**src/rtl/keypad_pkg.sv**
```systemverilog
// Shared definitions for the keypad scanner: FSM state encoding and key-code helpers.
package keypad_pkg;

  typedef enum logic [1:0] {
    ST_SCAN     = 2'd0,
    ST_DEBOUNCE = 2'd1,
    ST_HELD     = 2'd2,
    ST_RELEASE  = 2'd3
  } kp_state_t;

  // Key code is 4*row + col, which is simply the concatenation of the two indices.
  function automatic logic [3:0] key_code(input logic [1:0] row, input logic [1:0] col);
    return {row, col};
  endfunction

  // One-cold row drive: the selected row is pulled low.
  function automatic logic [3:0] row_drive(input logic [1:0] row);
    return ~(4'b0001 << row);
  endfunction

  // Lowest-index low column; only meaningful when at least one column is low.
  function automatic logic [1:0] lowest_low(input logic [3:0] cols);
    if (!cols[0])      return 2'd0;
    else if (!cols[1]) return 2'd1;
    else if (!cols[2]) return 2'd2;
    else               return 2'd3;
  endfunction

endpackage

```
**src/rtl/sync_2ff.sv**
```systemverilog
// Two-flop synchronizer for the asynchronous keypad columns; resets to the idle (pulled-up) level.
module sync_2ff #(
  parameter int          WIDTH     = 4,
  parameter logic [WIDTH-1:0] RESET_VAL = '1
) (
  input  logic             clk,
  input  logic             reset,
  input  logic [WIDTH-1:0] d,
  output logic [WIDTH-1:0] q
);

  logic [WIDTH-1:0] meta_q;

  always_ff @(posedge clk) begin
    if (reset) begin
      meta_q <= RESET_VAL;
      q      <= RESET_VAL;
    end else begin
      meta_q <= d;
      q      <= meta_q;
    end
  end

endmodule

```
**src/rtl/keypad_scanner.sv**
```systemverilog
// 4x4 keypad scanner: row strobing, column debounce and single-key press/release tracking.
module keypad_scanner
  import keypad_pkg::*;
#(
  parameter int SCAN_DIV       = 1000,
  parameter int DEBOUNCE_COUNT = 8
) (
  input  logic       clk,
  input  logic       reset,
  input  logic [3:0] col_in,
  output logic [3:0] row_out,
  output logic [3:0] keypad_value,
  output logic       key_valid,
  output logic       key_pressed
);

  localparam logic [15:0] DWELL_MAX  = 16'(SCAN_DIV - 1);
  localparam logic [7:0]  DEB_TARGET = 8'(DEBOUNCE_COUNT);

  logic [3:0]  col_sync;
  kp_state_t   state_q, state_d;
  logic [1:0]  row_q, row_d;
  logic [1:0]  cand_q, cand_d;
  logic [7:0]  deb_q, deb_d;
  logic [15:0] dwell_q;
  logic [3:0]  value_d;
  logic        valid_d;
  logic        pressed_d;
  logic        sample;
  logic        cand_low;
  logic [7:0]  deb_inc;
  logic [1:0]  first_low;

  sync_2ff #(.WIDTH(4), .RESET_VAL(4'b1111)) u_sync (
    .clk   (clk),
    .reset (reset),
    .d     (col_in),
    .q     (col_sync)
  );

  always_ff @(posedge clk) begin
    if (reset) begin
      dwell_q <= '0;
    end else if (dwell_q == DWELL_MAX) begin
      dwell_q <= '0;
    end else begin
      dwell_q <= dwell_q + 16'd1;
    end
  end

  assign sample    = (dwell_q == DWELL_MAX);
  assign cand_low  = ~col_sync[cand_q];
  assign deb_inc   = deb_q + 8'd1;
  assign first_low = lowest_low(col_sync);

  // Columns are only examined at the end of each dwell period; between samples nothing moves.
  always_comb begin
    state_d   = state_q;
    row_d     = row_q;
    cand_d    = cand_q;
    deb_d     = deb_q;
    value_d   = keypad_value;
    valid_d   = key_valid;
    pressed_d = 1'b0;
    if (sample) begin
      unique case (state_q)
        ST_SCAN: begin
          if (col_sync != 4'b1111) begin
            cand_d = first_low;
            if (DEB_TARGET == 8'd1) begin
              value_d   = key_code(row_q, first_low);
              valid_d   = 1'b1;
              pressed_d = 1'b1;
              deb_d     = '0;
              state_d   = ST_HELD;
            end else begin
              deb_d   = 8'd1;
              state_d = ST_DEBOUNCE;
            end
          end else begin
            row_d = row_q + 2'd1;
          end
        end
        ST_DEBOUNCE: begin
          if (cand_low) begin
            if (deb_inc == DEB_TARGET) begin
              value_d   = key_code(row_q, cand_q);
              valid_d   = 1'b1;
              pressed_d = 1'b1;
              deb_d     = '0;
              state_d   = ST_HELD;
            end else begin
              deb_d = deb_inc;
            end
          end else begin
            deb_d   = '0;
            row_d   = row_q + 2'd1;
            state_d = ST_SCAN;
          end
        end
        ST_HELD: begin
          if (!cand_low) begin
            if (DEB_TARGET == 8'd1) begin
              valid_d = 1'b0;
              deb_d   = '0;
              row_d   = row_q + 2'd1;
              state_d = ST_SCAN;
            end else begin
              deb_d   = 8'd1;
              state_d = ST_RELEASE;
            end
          end
        end
        ST_RELEASE: begin
          if (!cand_low) begin
            if (deb_inc == DEB_TARGET) begin
              valid_d = 1'b0;
              deb_d   = '0;
              row_d   = row_q + 2'd1;
              state_d = ST_SCAN;
            end else begin
              deb_d = deb_inc;
            end
          end else begin
            deb_d   = '0;
            state_d = ST_HELD;
          end
        end
        default: state_d = ST_SCAN;
      endcase
    end
  end

  // row_out is registered from the next row index, so it follows row_q on the same edge.
  always_ff @(posedge clk) begin
    if (reset) begin
      state_q      <= ST_SCAN;
      row_q        <= 2'd0;
      cand_q       <= 2'd0;
      deb_q        <= '0;
      row_out      <= 4'b1110;
      keypad_value <= 4'd0;
      key_valid    <= 1'b0;
      key_pressed  <= 1'b0;
    end else begin
      state_q      <= state_d;
      row_q        <= row_d;
      cand_q       <= cand_d;
      deb_q        <= deb_d;
      row_out      <= row_drive(row_d);
      keypad_value <= value_d;
      key_valid    <= valid_d;
      key_pressed  <= pressed_d;
    end
  end

endmodule

```
**config.mk**
```make
export PLATFORM = asap7
export DESIGN_NAME = keypad_scanner
export DESIGN_NICKNAME = d
export VERILOG_FILES = /design/src/rtl/keypad_pkg.sv /design/src/rtl/sync_2ff.sv /design/src/rtl/keypad_scanner.sv
export SDC_FILE = /design/constraint.sdc
export NUM_CORES = 1
export LEC_CHECK = 0
export ABC_AREA = 1
export BUFFER_PORTS_ARGS = -buffer_cell BUFx2_ASAP7_75t_R
export CORE_MARGIN = 2.5
export CORE_UTILIZATION = 56
export CORNER = BC
export CTS_BUF_LIST = BUFx8_ASAP7_75t_R BUFx16f_ASAP7_75t_R
export DETAILED_ROUTE_END_ITERATION = 8
export PLACE_DENSITY = 0.82
export SETUP_SLACK_MARGIN = 50.0
export SLEW_MARGIN = 20
export SYNTH_ARGS = -nofsm -noshare
export SYNTH_HDL_FRONTEND = slang
export SYNTH_SLANG_ARGS = --single-unit
```
**constraint.sdc**
```tcl
# times in ps, capacitances in fF
create_clock -name clk -period 320 [get_ports clk]
set_input_delay 48 -clock clk [delete_from_list [all_inputs] [get_ports clk]]
set_output_delay 48 -clock clk [all_outputs]
set_load 2 [all_outputs]
```
After elaboration in Yosys (flattened, before gate mapping). Index checks and enable logic that the tools add are counted.

Add/subtract/negate cells: 3. Bitwise logic cells: 4. Shift operators: 1. Mux-type cells: 30. Equality and inequality tests: 14. Magnitude comparators: 1. Reductions and logical operators: 9.

Operator list (count): $mux W8 (5); $pmux W8 S4 (1); $mux W2 (13); $add A16 B1 Y16 const B (1); $eq A16 B10 Y1 const B (1); $ne A2 B2 Y1 const B (6); $add A8 B1 Y8 const B (1); $eq A8 B4 Y1 const B (1); $pmux W2 S4 (1); $mux W1 (7); $ne A3 B3 Y1 const B (2); $pmux W2 S3 (1); $reduce_and A3 Y1 (2); $reduce_and A6 Y1 (1); $reduce_and A5 Y1 (1); $eq A2 B2 Y1 const B (2); $ne A4 B4 Y1 const B (1); $not A4 Y4 (1); $reduce_and A4 Y1 (1); $reduce_or A4 Y1 (1); $shl A1 B2 Y4 const A (1); $lt A2 B3 Y1 const B (1); $not A1 Y1 (3); $add A2 B1 Y2 const B (1); other kinds (6) (6).

Bits of input ports: 6. Flip-flop bits (word level): 48.

Logic depth before layout (Yosys ltp). Gate-level depths: netlist (run 1).

Depth after elaboration: 8. Gate-level depth with buffers: 12.

Hierarchy. From an unflattened synthesis (run 1), not the netlist that was laid out.

Cells, all modules: 343. Area total of the unflattened synthesis: 41.043 µm².

By module, submodules not included: keypad_scanner (seq. area each 11.664 µm², instances 1, cells each 318, area each 37.558 µm²); sync_2ff (seq. area each 2.333 µm², instances 1, cells each 25, area each 3.485 µm²).

Worst setup path before layout (run 1). Ideal clock, no wire load.

Path kind: reg2reg. Start point: register deb_q[3]. End point: register keypad_value[1]. Stages on the path, launching flop included: 10. Setup time: 15.2 ps. Setup slack: 102.8 ps. Data arrival time: 202.0 ps. Clock period less this slack: 217.2 ps. Path through: DFFHQNx1 > NOR2x2 > NAND2x2 > NOR3x2 > XOR2x2 > NOR2x2 > NAND2x2 > NOR2x2 > AO21x2 > NOR2x2.

Cells in the longest elaborated chain, start to end: 3.

RTL lines: start, declared (line keypad_scanner.sv:24) `logic [7:0] deb_q, deb_d;`; start signal, assigned (line keypad_scanner.sv:140) `deb_q <= '0;`; start signal, assigned (line keypad_scanner.sv:149) `deb_q <= deb_d;`; $add A8 B1 Y8 (line keypad_scanner.sv:53) `assign deb_inc = deb_q + 8'd1;`; $eq A8 B4 Y1 (line keypad_scanner.sv:86) `if (deb_inc == DEB_TARGET) begin`; $reduce_and A4 Y1 (no line); end signal, assigned (line keypad_scanner.sv:151) `keypad_value <= value_d;`; end, declared (line keypad_scanner.sv:12) `output logic [3:0] keypad_value,`.

No other way between the ends. A chain may end at the register's enable or synchronous reset.

Final worst setup path (run 1).
Start point: register dwell_q[0]. End point: register dwell_q[14].

Cells in the longest elaborated chain, start to end: 2. Elaborated cells on any way between the ends: 3. Classes of those cells: 1 x add/sub; 1 x eq/ne; 1 x reduce/logical.

RTL lines: start, declared (line keypad_scanner.sv:25) `logic [15:0] dwell_q;`; start signal, assigned (line keypad_scanner.sv:47) `dwell_q <= dwell_q + 16'd1;`; parallel branches: the longest is 2 deep, another holds $add A16 B1 Y16.

Parallel ways; which one is timed is not known.

==> reports/metrics.yaml, run 1 <==
pwr-share-clk_pct: 40.3
mostFrequentLayoutCell: "INVx1"
hold_buffers: 0
finalHoldViolCount: 0
grt_pass1_wl_microns: 987
cts_resized: 0
start_kind: "register"
fin_util_pct: 64.2
drc: 0
antenna_left: 0
p_seq_share_pct: 54.6
cap_violations: 0
cts_buffers: 5
power.switching_mw: 0.0880
synthCells: 323
grt_pass1_vias: 2219
dpl.hpwl_microns: 460
cp_max_fo: 11
final_cell_mix: "INVx1 (55), DFFHQNx1 (48), NAND2x1 (39), NOR2x1 (33), AOI21x1 (19)"
num-nets-final: 344
ys_top_cells_by_area: "DFFHQNx1 (34%), NAND2x1 (8.4%), NOR2x1 (7.1%), INVx1 (5.9%), AOI21x1 (5.5%)"
cts_num_sinks: 48
tritoncts: "built"
clk_latency_ps: 37
use_m3_pct: 7.76
dr_wl_m4_microns: 44
tns_ps: 0
critPathKind: "reg -> reg"
arrival_ps: 269
worstPathRequired_ps: 349
power_density_mw_per_mm2: 9670
ys_ff_latch: 48
slew_violations: 0
clock_path_buffers: 2
wl_m2_microns: 243
dr_total_vias: 2364
reg2reg_from: "dwell_q[0]$_SDFF_PP0_"
fin_worst_skew_ps: 1.88
rrSetupSlack_ps: 80
use_m2_pct: 9.52
ir_drop_v: 0.00268
fmax_ghz: 4.17
hold_class: "in -> reg"
core_sq_um: 68.2
p_int_mw: 0.335
fp.dieW_microns: 13.5
die-area_sq_um: 183
worst_setup_path_end_kind: "register"
fin_crit_ps: 240
m4_usage_pct: 1.42
outcome: "finished clean"
hold_end: "u_sync.meta_q[0]$_SDFF_PP1_"
port_buffers: 15
swShare_pct: 20.8
synth_area_sq_um: 40.6
drtIter0Drc: 44
cts_setup_buffers: 0
fin_crit_sh_pct: 74.9
area_growth_pct: 7.87
setup_viol: 0
reg2reg_depth: 7
synth_top_area_share_pct: 34.5
num_rows: 30
start_util_pct: 59.5
antenna_cells: 0
rsz0062_at_grt: "false"
cts-root-buf: "BUFx8"
grt_max_degree: 20
ys_seq_area_share_pct: 34.5
cts-htree-levels: 2
worstMarginPinSlew_ps: 92.8
relSlewSlack_pct: 71.0
yosysTopAreaCell: "DFFHQNx1"
grt_use_total_pct: 4.11
grt_overflow: 0
syn_nets: 329
r2r_end: "dwell_q[14]$_SDFF_PP0_"
syn_avg_cell_area_sq_um: 0.126
worstHoldPathCells: 2
comb_power_share_pct: 5.1
yosys_warnings: 1
wl_per_cell_microns: 1.45
grt-busiest-layer: "M2"
wl_m3_microns: 275
die_h_microns: 13.5
clk_pin_slew_ps: 13
num_io_pins: 16
drt-total-wl_microns: 577
min_from: "col_in[0]"
ys_types: 32
leakage_nw: 26.9
drive_above_1_share_pct: 23.1
gp_congestion: 0.556
via_per_inst: 5.94
first_pass_iters: 4
-- synth_stat cells, drive strengths merged --
library cell,instances
OR2,7
OAI21,18
NAND2,45
NAND3,10
NOR3,8
DFFHQN,48
AND2,9
XOR2,7
OR4,1
AOI21,19
OA211,2
OA21,3
OR5,1
INV,60
NOR2,44
AND3,14
BUF,7
OR3,3
AO21,17
-- through the flow --
stage	instances	power, mW	cell area [sq um]	setup WS [ps]	hold WS [ps]
finish	398	0.423	43.8	80.2	24.1
global route	398	0.433	43.8	66.9	23.2
CTS	398	0.426	43.8	80.7	23.9
detailed placement	391	0.260	42.6	79.5	30.6
global placement	391	0.260	42.6	85.4	30.5
floorplan	323	0.258	40.6	103	30.4
-- power by group through the flow --
| stage | sequential (mW) | clock, mW | combinational, mW |
|---|---|---|---|
| 2_1_floorplan | 0.238 | 0 | 0.0194 |
| 3_3_place_gp | 0.238 | 0 | 0.0214 |
| 3_5_place_dp | 0.238 | 0 | 0.0217 |
| 4_1_cts | 0.231 | 0.173 | 0.0218 |
| 5_1_grt | 0.231 | 0.179 | 0.0227 |
| 6_report | 0.231 | 0.171 | 0.0217 |
-- area by class of cell --
cell class                 count  area (sq um)
clock buffer                   7          1.22
fill                         351          24.5
inverter                      60          2.74
multi-input combinational    208          23.0
sequential                    48          14.0
tap                           60          1.75
timing repair buffer          15          1.09
-- kinds of logic after synthesis --
kind of cell | after synthesis | share of synthesized area [%]
AO/OA/AOI/OAI | 59 | 15.7
XOR/XNOR | 7 | 2.77
buffers and inverters | 67 | 8.91
flip-flops | 48 | 34.5
AND/OR/NAND/NOR | 142 | 38.2
-- sequential cells by signal, summed over array words and instances, names as in the netlist --
register,cells
key_valid,1
key_pressed,1
keypad_value,4
state_q,2
u_sync.q,4
row_out,4
u_sync.meta_q,4
dwell_q,16
row_q,2
cand_q,2
deb_q,8
-- per-layer routing --
metal,up-vias,part of all wire (%)
M4,13,7.6
M1,1027,-
M5,0,2.4
M2,1245,42
M3,79,48
M7,-,0
M6,0,0
-- worst max-delay path by stage --
stage,from,endpoint,slack (ps),cells after the start
5_1_grt,dwell_q[0]$_SDFF_PP0_,dwell_q[14]$_SDFF_PP0_,67,7
2_1_floorplan,deb_q[3]$_SDFFE_PP0P_,keypad_value[1]$_SDFFE_PP0P_,103,9
3_3_place_gp,dwell_q[0]$_SDFF_PP0_,dwell_q[14]$_SDFF_PP0_,85,7
4_1_cts,dwell_q[0]$_SDFF_PP0_,dwell_q[14]$_SDFF_PP0_,81,7
6_report,dwell_q[0]$_SDFF_PP0_,dwell_q[14]$_SDFF_PP0_,80,7
3_5_place_dp,dwell_q[0]$_SDFF_PP0_,dwell_q[14]$_SDFF_PP0_,80,7
-- critical path, cell delays in order, from the launching register on --
cell      delay (ps)
DFFHQNx1          48
NOR2x2            18
NAND3x1           31
NOR3x2            31
NOR2x1            36
INVx1             30
AO21x1            23
AOI21x1            9
(Power assumes the default switching activity.)
==> run 2, diff against run 1 <==
Settings changed: CORE_UTILIZATION 56 to 55, PLACE_DENSITY 0.82 to 0.84.
Clock period 320 ps to 210 ps, I/O delays scaled along.
==> reports/metrics.yaml, run 2 (same netlist as run 1, synthesis figures left out) <==
first_pass_iters: 2  # -2
tns_ps: 0  # unchanged
stdcell_area_sq_um: 51.1  # +17%
die-area_sq_um: 185  # +1.1%
gp_congestion: 0.558  # +0.40%
cts_num_sinks: 48  # unchanged
grt_overflow: 0  # unchanged
start_util_pct: 56.8  # -2.6 points
clk_latency_ps: 38  # about the same
mostFrequentLayoutCell: "BUFx3"
worst_setup_path_end_kind: "register"
final_cell_mix: "BUFx3 (52), INVx1 (48), DFFHQNx1 (46), NAND2x1 (33), NOR2x1 (31)"
area_growth_pct: 25.9
dpl.hpwl_microns: 482  # +4.7%
cp_slowest_stage_delay_ps: 56  # +7 ps
reg_top3: "dwell_q: 16 flops, deb_q: 8 flops"
critPathSlowestCell: "DFFHQNx2"
cp_cell_sequence: "NOR2x2 > NOR2x1 > NAND2x2 > NAND2x2 > NAND2x2 > BUFx6f > NAND3x2 > BUFx6f > OR3x1 > AOI21x1"
grt_pass1_vias: 2532  # +14%
fp.dieW_microns: 13.6  # +0.57%
worstPathRequired_ps: 237  # -112 ps
leakage_nw: 36.9  # +37%
place_area_sq_um: 46.7  # +9.8%
num_io_pins: 16  # unchanged
setup_viol: 0  # unchanged
fmax_ghz: 4.86  # +17%
fin_crit_sh_pct: 98.0  # +23 points
crit_path_frequent_cell: "NAND2x2"
cp_max_fo: 5  # -6
hold_buffers: 0  # unchanged
ir_drop_v: 0.00468  # +74%
drc: 0  # unchanged
rsz0062_at_grt: "true"
slew_violations: 0  # unchanged
fin_crit_ps: 206  # -34.1 ps
start_kind: "register"
worstHoldPathCells: 2  # unchanged
critPathKind: "reg -> reg"
dr_total_vias: 2694  # +14%
worstMarginPinSlew_ps: 98.4  # +5.55 ps
port_buffers: 15  # unchanged
drive_above_1_share_pct: 40.5  # +17 points
cts-htree-levels: 2  # unchanged
antenna_cells: 0  # unchanged
die_h_microns: 13.6  # +0.57%
outcome: "finished clean"
cts-root-buf: "BUFx8"
drtIter0Drc: 24  # -45%
antenna_left: 0  # unchanged
num_rows: 31  # +3.3%
grt_pass1_wl_microns: 1120  # +13%
hold_class: "in -> reg"
fin_cells: 464  # +17%
core_sq_um: 71.4  # +4.7%
arrival_ps: 233  # -36 ps
num-nets-final: 408  # +19%
fin_worst_skew_ps: 2.49  # +0.611 ps
tritoncts: "built"
finalHoldViolCount: 0  # unchanged
cap_violations: 0  # unchanged
power_density_mw_per_mm2: 12200  # +26%
grt_max_degree: 15  # -25%
placed_cells: 431  # +10%
relSlewSlack_pct: 69.3  # -1.7 points
grt_use_total_pct: 4.58  # +0.47 points
cts_buffers: 5  # unchanged
wl_per_cell_microns: 1.46  # +0.49%
clk_pin_slew_ps: 14  # about the same
regMostFlops: "dwell_q"
via_per_inst: 5.81  # -2.3%
power_mw: 0.624  # +48%
reg2reg_depth: 10  # +3
clock_path_buffers: 2  # unchanged
largest_reg_flops: 16  # unchanged
drt-total-wl_microns: 676  # +17%
==> run 2: cell count changes in the layout (fill, tap and decap cells not counted), moves of 3 or more <==
cell / before / now
BUFx3: 0 / 52
BUFx6f: 0 / 10
INVx1: 55 / 48
INVx2: 3 / 10
NAND2x1: 39 / 33
NAND2x2: 6 / 12
AND2x2: 9 / 5
AND2x4: 0 / 4
NOR2x2: 11 / 14
==> run 2: repair_timing <==
action | in CTS | in global routing
setup endpoints to repair | 39 | 39
resized for setup | 13 | 9
gates cloned | 2 | 1
pin swaps | 19 | 15
setup buffers | 16 | 7
==> run 2: stage by stage <==
step | utilization (%) | worst slack [ps] | hold slack (ps)
6_report | 71.6 | 4.26 | 7.32
5_1_grt | 71.6 | -1.87 | 6.08
4_1_cts | 69.7 | 4.91 | 7.12
3_5_place_dp | 65.4 | -1.15 | 30.9
3_3_place_gp | 65.4 | 2.45 | 30.4
2_1_floorplan | - | -5.27 | 30.4
==> run 2: power breakdown <==
part / leakage [nW] / switching (mW) / internal, mW / total [mW]
Combinational: 28.4 / 0.0253 / 0.0219 / 0.0473
Clock: 0.826 / 0.114 / 0.112 / 0.226
Sequential: 7.64 / 0.00350 / 0.348 / 0.352
Total: 36.9 / 0.143 / 0.482 / 0.624
==> run 2: path summary, 6_finish.rpt <==
kind	startpoint	endpoint	slack, ps
setup / recovery	cand_q[0]$_SDFFE_PP0P_	deb_q[5]$_SDFFE_PP0P_	4
hold / removal	col_in[3]	u_sync.meta_q[3]$_SDFF_PP1_	7
setup reg to reg	cand_q[0]$_SDFFE_PP0P_	deb_q[5]$_SDFFE_PP0P_	4
hold reg to reg	u_sync.meta_q[0]$_SDFF_PP1_	u_sync.q[0]$_SDFF_PP1_	31
==> run 2: critical path, delay by kind of cell (launching register included) <==
kind | cells | cell delay [ps]
buffers and inverters | 2 | 33
DFF | 1 | 56
and+or+nand+nor | 7 | 96
AOI/OAI and AO/OA | 1 | 9
==> run 2: per-layer routing <==
layer,vias to the layer above,GRT usage (%),wire length (microns)
M2,1425,9.94,265
M1,1157,-,-
M6,0,0,0
M5,0,1.15,11
M7,-,0,0
M3,100,9.48,348
M4,12,1.50,51
==> run 2: area by class of cell <==
| cell class | count | area, sq um |
|---|---|---|
| well taps | 62 | 1.81 |
| clock buffers | 5 | 0.875 |
| flip-flops and latches | 48 | 14.0 |
| clock inverters | 2 | 0.117 |
| inverters | 60 | 2.87 |
| multi-input cells | 210 | 24.3 |
| fillers | 327 | 20.3 |
| repair buffers | 77 | 7.10 |
==> run 3, diff against run 2 <==
Settings changed: ABC_AREA 1 to not set, CORE_UTILIZATION 55 to 54, PLACE_DENSITY 0.84 to 0.83.
==> reports/metrics.yaml, run 3 <==
die-area_sq_um: 160  # -13%
ys_ff_latch: 48  # unchanged
relSlewSlack_pct: 71.3  # +2.0 points
tritoncts: "built"
cts_num_sinks: 48  # unchanged
dpl.hpwl_microns: 396  # -18%
ys_seq_area_share_pct: 44.3  # +9.8 points
slew_violations: 0  # unchanged
antenna_left: 0  # unchanged
cts_buffers: 5  # unchanged
fmax_ghz: 4.91  # +0.99%
drc: 0  # unchanged
yosys_warnings: 1  # unchanged
clk_latency_ps: 38  # about the same
core_sq_um: 55.1  # -23%
grt_overflow: 0  # unchanged
cp_slowest_stage_delay_ps: 47  # -9 ps
worstMarginPinSlew_ps: 91.9  # -6.54 ps
area_growth_pct: 28.6
gp_congestion: 0.529  # -5.1%
num_io_pins: 16  # unchanged
drive_above_1_share_pct: 40.7  # +0.11 points
tns_ps: 0  # unchanged
cp_max_fo: 6  # +1
yosys.area_share.simple_pct: 32.5  # -5.7 points
wl_per_cell_microns: 1.69  # +16%
grt_use_total_pct: 4.30  # -0.28 points
ys_top_cells_by_area: "DFFHQNx1 (44%), AND3x1 (6.6%), NAND2x1 (5.8%), OR3x1 (3.9%), XOR2x2 (3.6%)"
reg_top3: "dwell_q: 16 flops, deb_q: 8 flops"
reg2reg_depth: 6  # -4
cts-htree-levels: 2  # unchanged
async_reset_ff_share_pct: 0  # unchanged
synth_compound_area_share_pct: 13.6  # -2.1 points
yosysTopAreaCell: "DFFHQNx1"
syn_nets: 242  # -26%
drt-total-wl_microns: 607  # -10%
setup_viol: 0  # unchanged
hold_end: "u_sync.meta_q[2]$_SDFF_PP1_"
critPathKind: "reg -> reg"
r2r_end: "deb_q[4]$_SDFFE_PP0P_"
syn_avg_cell_area_sq_um: 0.134  # +6.5%
grt_pass1_vias: 2147  # -15%
power_density_mw_per_mm2: 16700  # +37%
fin_worst_skew_ps: 2.98  # +0.486 ps
port_buffers: 15  # unchanged
fin_crit_ps: 204  # -2.03 ps
rrSetupSlack_ps: 6  # +2 ps
clk_pin_slew_ps: 15  # about the same
finalHoldViolCount: 0  # unchanged
largest_reg_flops: 16  # unchanged
worstPathRequired_ps: 239  # +2 ps
rsz0062_at_grt: "true"
cts-root-buf: "BUFx8"
hold_class: "in -> reg"
synth.most_common_cell: "DFFHQNx1"
ys_types: 26  # -19%
drtIter0Drc: 84  # +250%
critPathSlowestCell: "DFFHQNx1"
synthTopCellsByCount: "DFFHQNx1 (48), INVx1 (25), AND3x1 (24)"
arrival_ps: 233  # about the same
antenna_cells: 0  # unchanged
final_cell_mix: "DFFHQNx1 (48), BUFx3 (48), INVx1 (24), AND3x1 (24), NAND2x1 (21)"
synth_xor_xnor_area_share_pct: 4.06  # +1.3 points
start_kind: "register"
cp_cell_sequence: "AND2x2 > AO21x1 > AO222x2 > OR4x1 > XOR2x2 > AND2x2"
cap_violations: 0  # unchanged
clock_path_buffers: 2  # unchanged
reg2reg_from: "cand_q[0]$_SDFFE_PP0P_"
die_h_microns: 12.6  # -6.9%
dr_total_vias: 2322  # -14%
regMostFlops: "dwell_q"
fp.dieW_microns: 12.6  # -6.9%
num-nets-final: 310  # -24%
worstHoldPathCells: 2  # unchanged
synth_area_sq_um: 31.6  # -22%
worst_setup_path_end_kind: "register"
synth_comb_area_leader: "simple AND/OR/NAND/NOR gates"
min_from: "col_in[2]"
via_per_inst: 6.47  # +11%
ir_drop_v: 0.00518  # +11%
num_rows: 27  # -13%
synth_top_area_share_pct: 44.3  # +9.8 points
crit_path_frequent_cell: "AND2x2"
synthCells: 236  # -27%
grt_pass1_wl_microns: 945  # -16%
fin_crit_sh_pct: 97.0  # -0.96 points
first_pass_iters: 3  # +1
leakage_nw: 30.7  # -17%
synth_fa_ha_area_share_pct: 0  # unchanged
grt_max_degree: 17  # +2
hold_buffers: 0  # unchanged
start_util_pct: 57.3  # +0.46 points
fin_util_pct: 73.7  # +2.1 points
synthFlopType: "DFFHQNx1"
outcome: "finished clean"
==> run 3: cell count changes in the layout (fill, tap and decap cells not counted), moves of 8 or more <==
cell / change
AND3x1: +12
AOI21x1: -15
INVx1: -24
INVx2: -8
NAND2x1: -12
NAND2x2: -12
NOR2x1: -26
NOR2x2: -13
OAI21x1: -11
OR3x1: +10
OR4x1: +8
==> run 3: what timing repair did <==
action,in CTS,in global routing
gates resized for setup,5,2
endpoints found under the setup margin,39,39
pin swaps,28,20
setup buffers,13,8
cloned,0,1
==> run 3: metal layers <==
layer / up-vias / wire length, microns / GRT usage [%]
M3: 119 / 296 / 8.79
M1: 952 / - / -
M6: 0 / 0 / 0
M2: 1235 / 238 / 9.46
M4: 16 / 57 / 1.40
M5: 0 / 14 / 1.08
M7: - / 0 / 0
==> run 3: logic make-up (layout without fill, tap and decap cells) <==
| group | count (synthesis) | in the layout |
|---|---|---|
| flip-flops | 48 | 48 |
| AO/OA/AOI/OAI | 37 | 37 |
| XOR/XNOR | 8 | 8 |
| buffers and inverters | 34 | 102 |
| AND/OR/NAND/NOR | 109 | 110 |
==> run 3: worst max path at each step <==
stage                            from                           end  cells past startpoint
6_report       cand_q[0]$_SDFFE_PP0P_         deb_q[4]$_SDFFE_PP0P_                      6
5_1_grt         dwell_q[8]$_SDFF_PP0_        cand_q[0]$_SDFFE_PP0P_                      7
4_1_cts         dwell_q[9]$_SDFF_PP0_  keypad_value[2]$_SDFFE_PP0P_                      7
3_5_place_dp   cand_q[0]$_SDFFE_PP0P_         deb_q[5]$_SDFFE_PP0P_                      6
3_3_place_gp   cand_q[0]$_SDFFE_PP0P_         deb_q[5]$_SDFFE_PP0P_                      6
2_1_floorplan   dwell_q[0]$_SDFF_PP0_        dwell_q[15]$_SDFF_PP0_                      6
==> run 3: through the flow <==
| stage | hold WS [ps] | std cells | power (mW) | setup WS, ps | cell area (sq um) |
|---|---|---|---|---|---|
| after detailed placement | 30.9 | 329 | 0.395 | -0.895 | 36.9 |
| after global placement | 30.4 | 329 | 0.395 | 1.17 | 36.9 |
| after global routing | 6.14 | 359 | 0.695 | 2.27 | 40.6 |
| after floorplan | 30.4 | 236 | 0.389 | -25.1 | 32.0 |
| after CTS | 6.91 | 350 | 0.677 | 8.50 | 39.6 |
| final | 6.30 | 359 | 0.678 | 6.28 | 40.6 |
==> run 3: worst max-delay path: cells and delay by family (launching register included) <==
kind	cells	cell delay, ps
AND/OR/NAND/NOR	3	67
XOR/XNOR	1	26
flip-flops	1	47
AO/OA/AOI/OAI	2	54
==> run 3: where the power goes <==
| part | leakage, nW | internal, mW | switching (mW) | total, mW |
|---|---|---|---|---|
| logic | 21.9 | 0.0196 | 0.0187 | 0.0384 |
| registers | 7.55 | 0.349 | 0.00317 | 0.352 |
| clock network | 1.26 | 0.173 | 0.115 | 0.288 |
==> run 3: final cells by class <==
| type | instances | area (sq um) |
|---|---|---|
| multi-input cells | 155 | 16.3 |
| fillers | 255 | 14.5 |
| flip-flops and latches | 48 | 14.0 |
| repair buffers | 69 | 6.17 |
| well taps | 54 | 1.57 |
| clock buffers | 7 | 1.37 |
| inverters | 25 | 1.12 |
| clock inverters | 1 | 0.0437 |
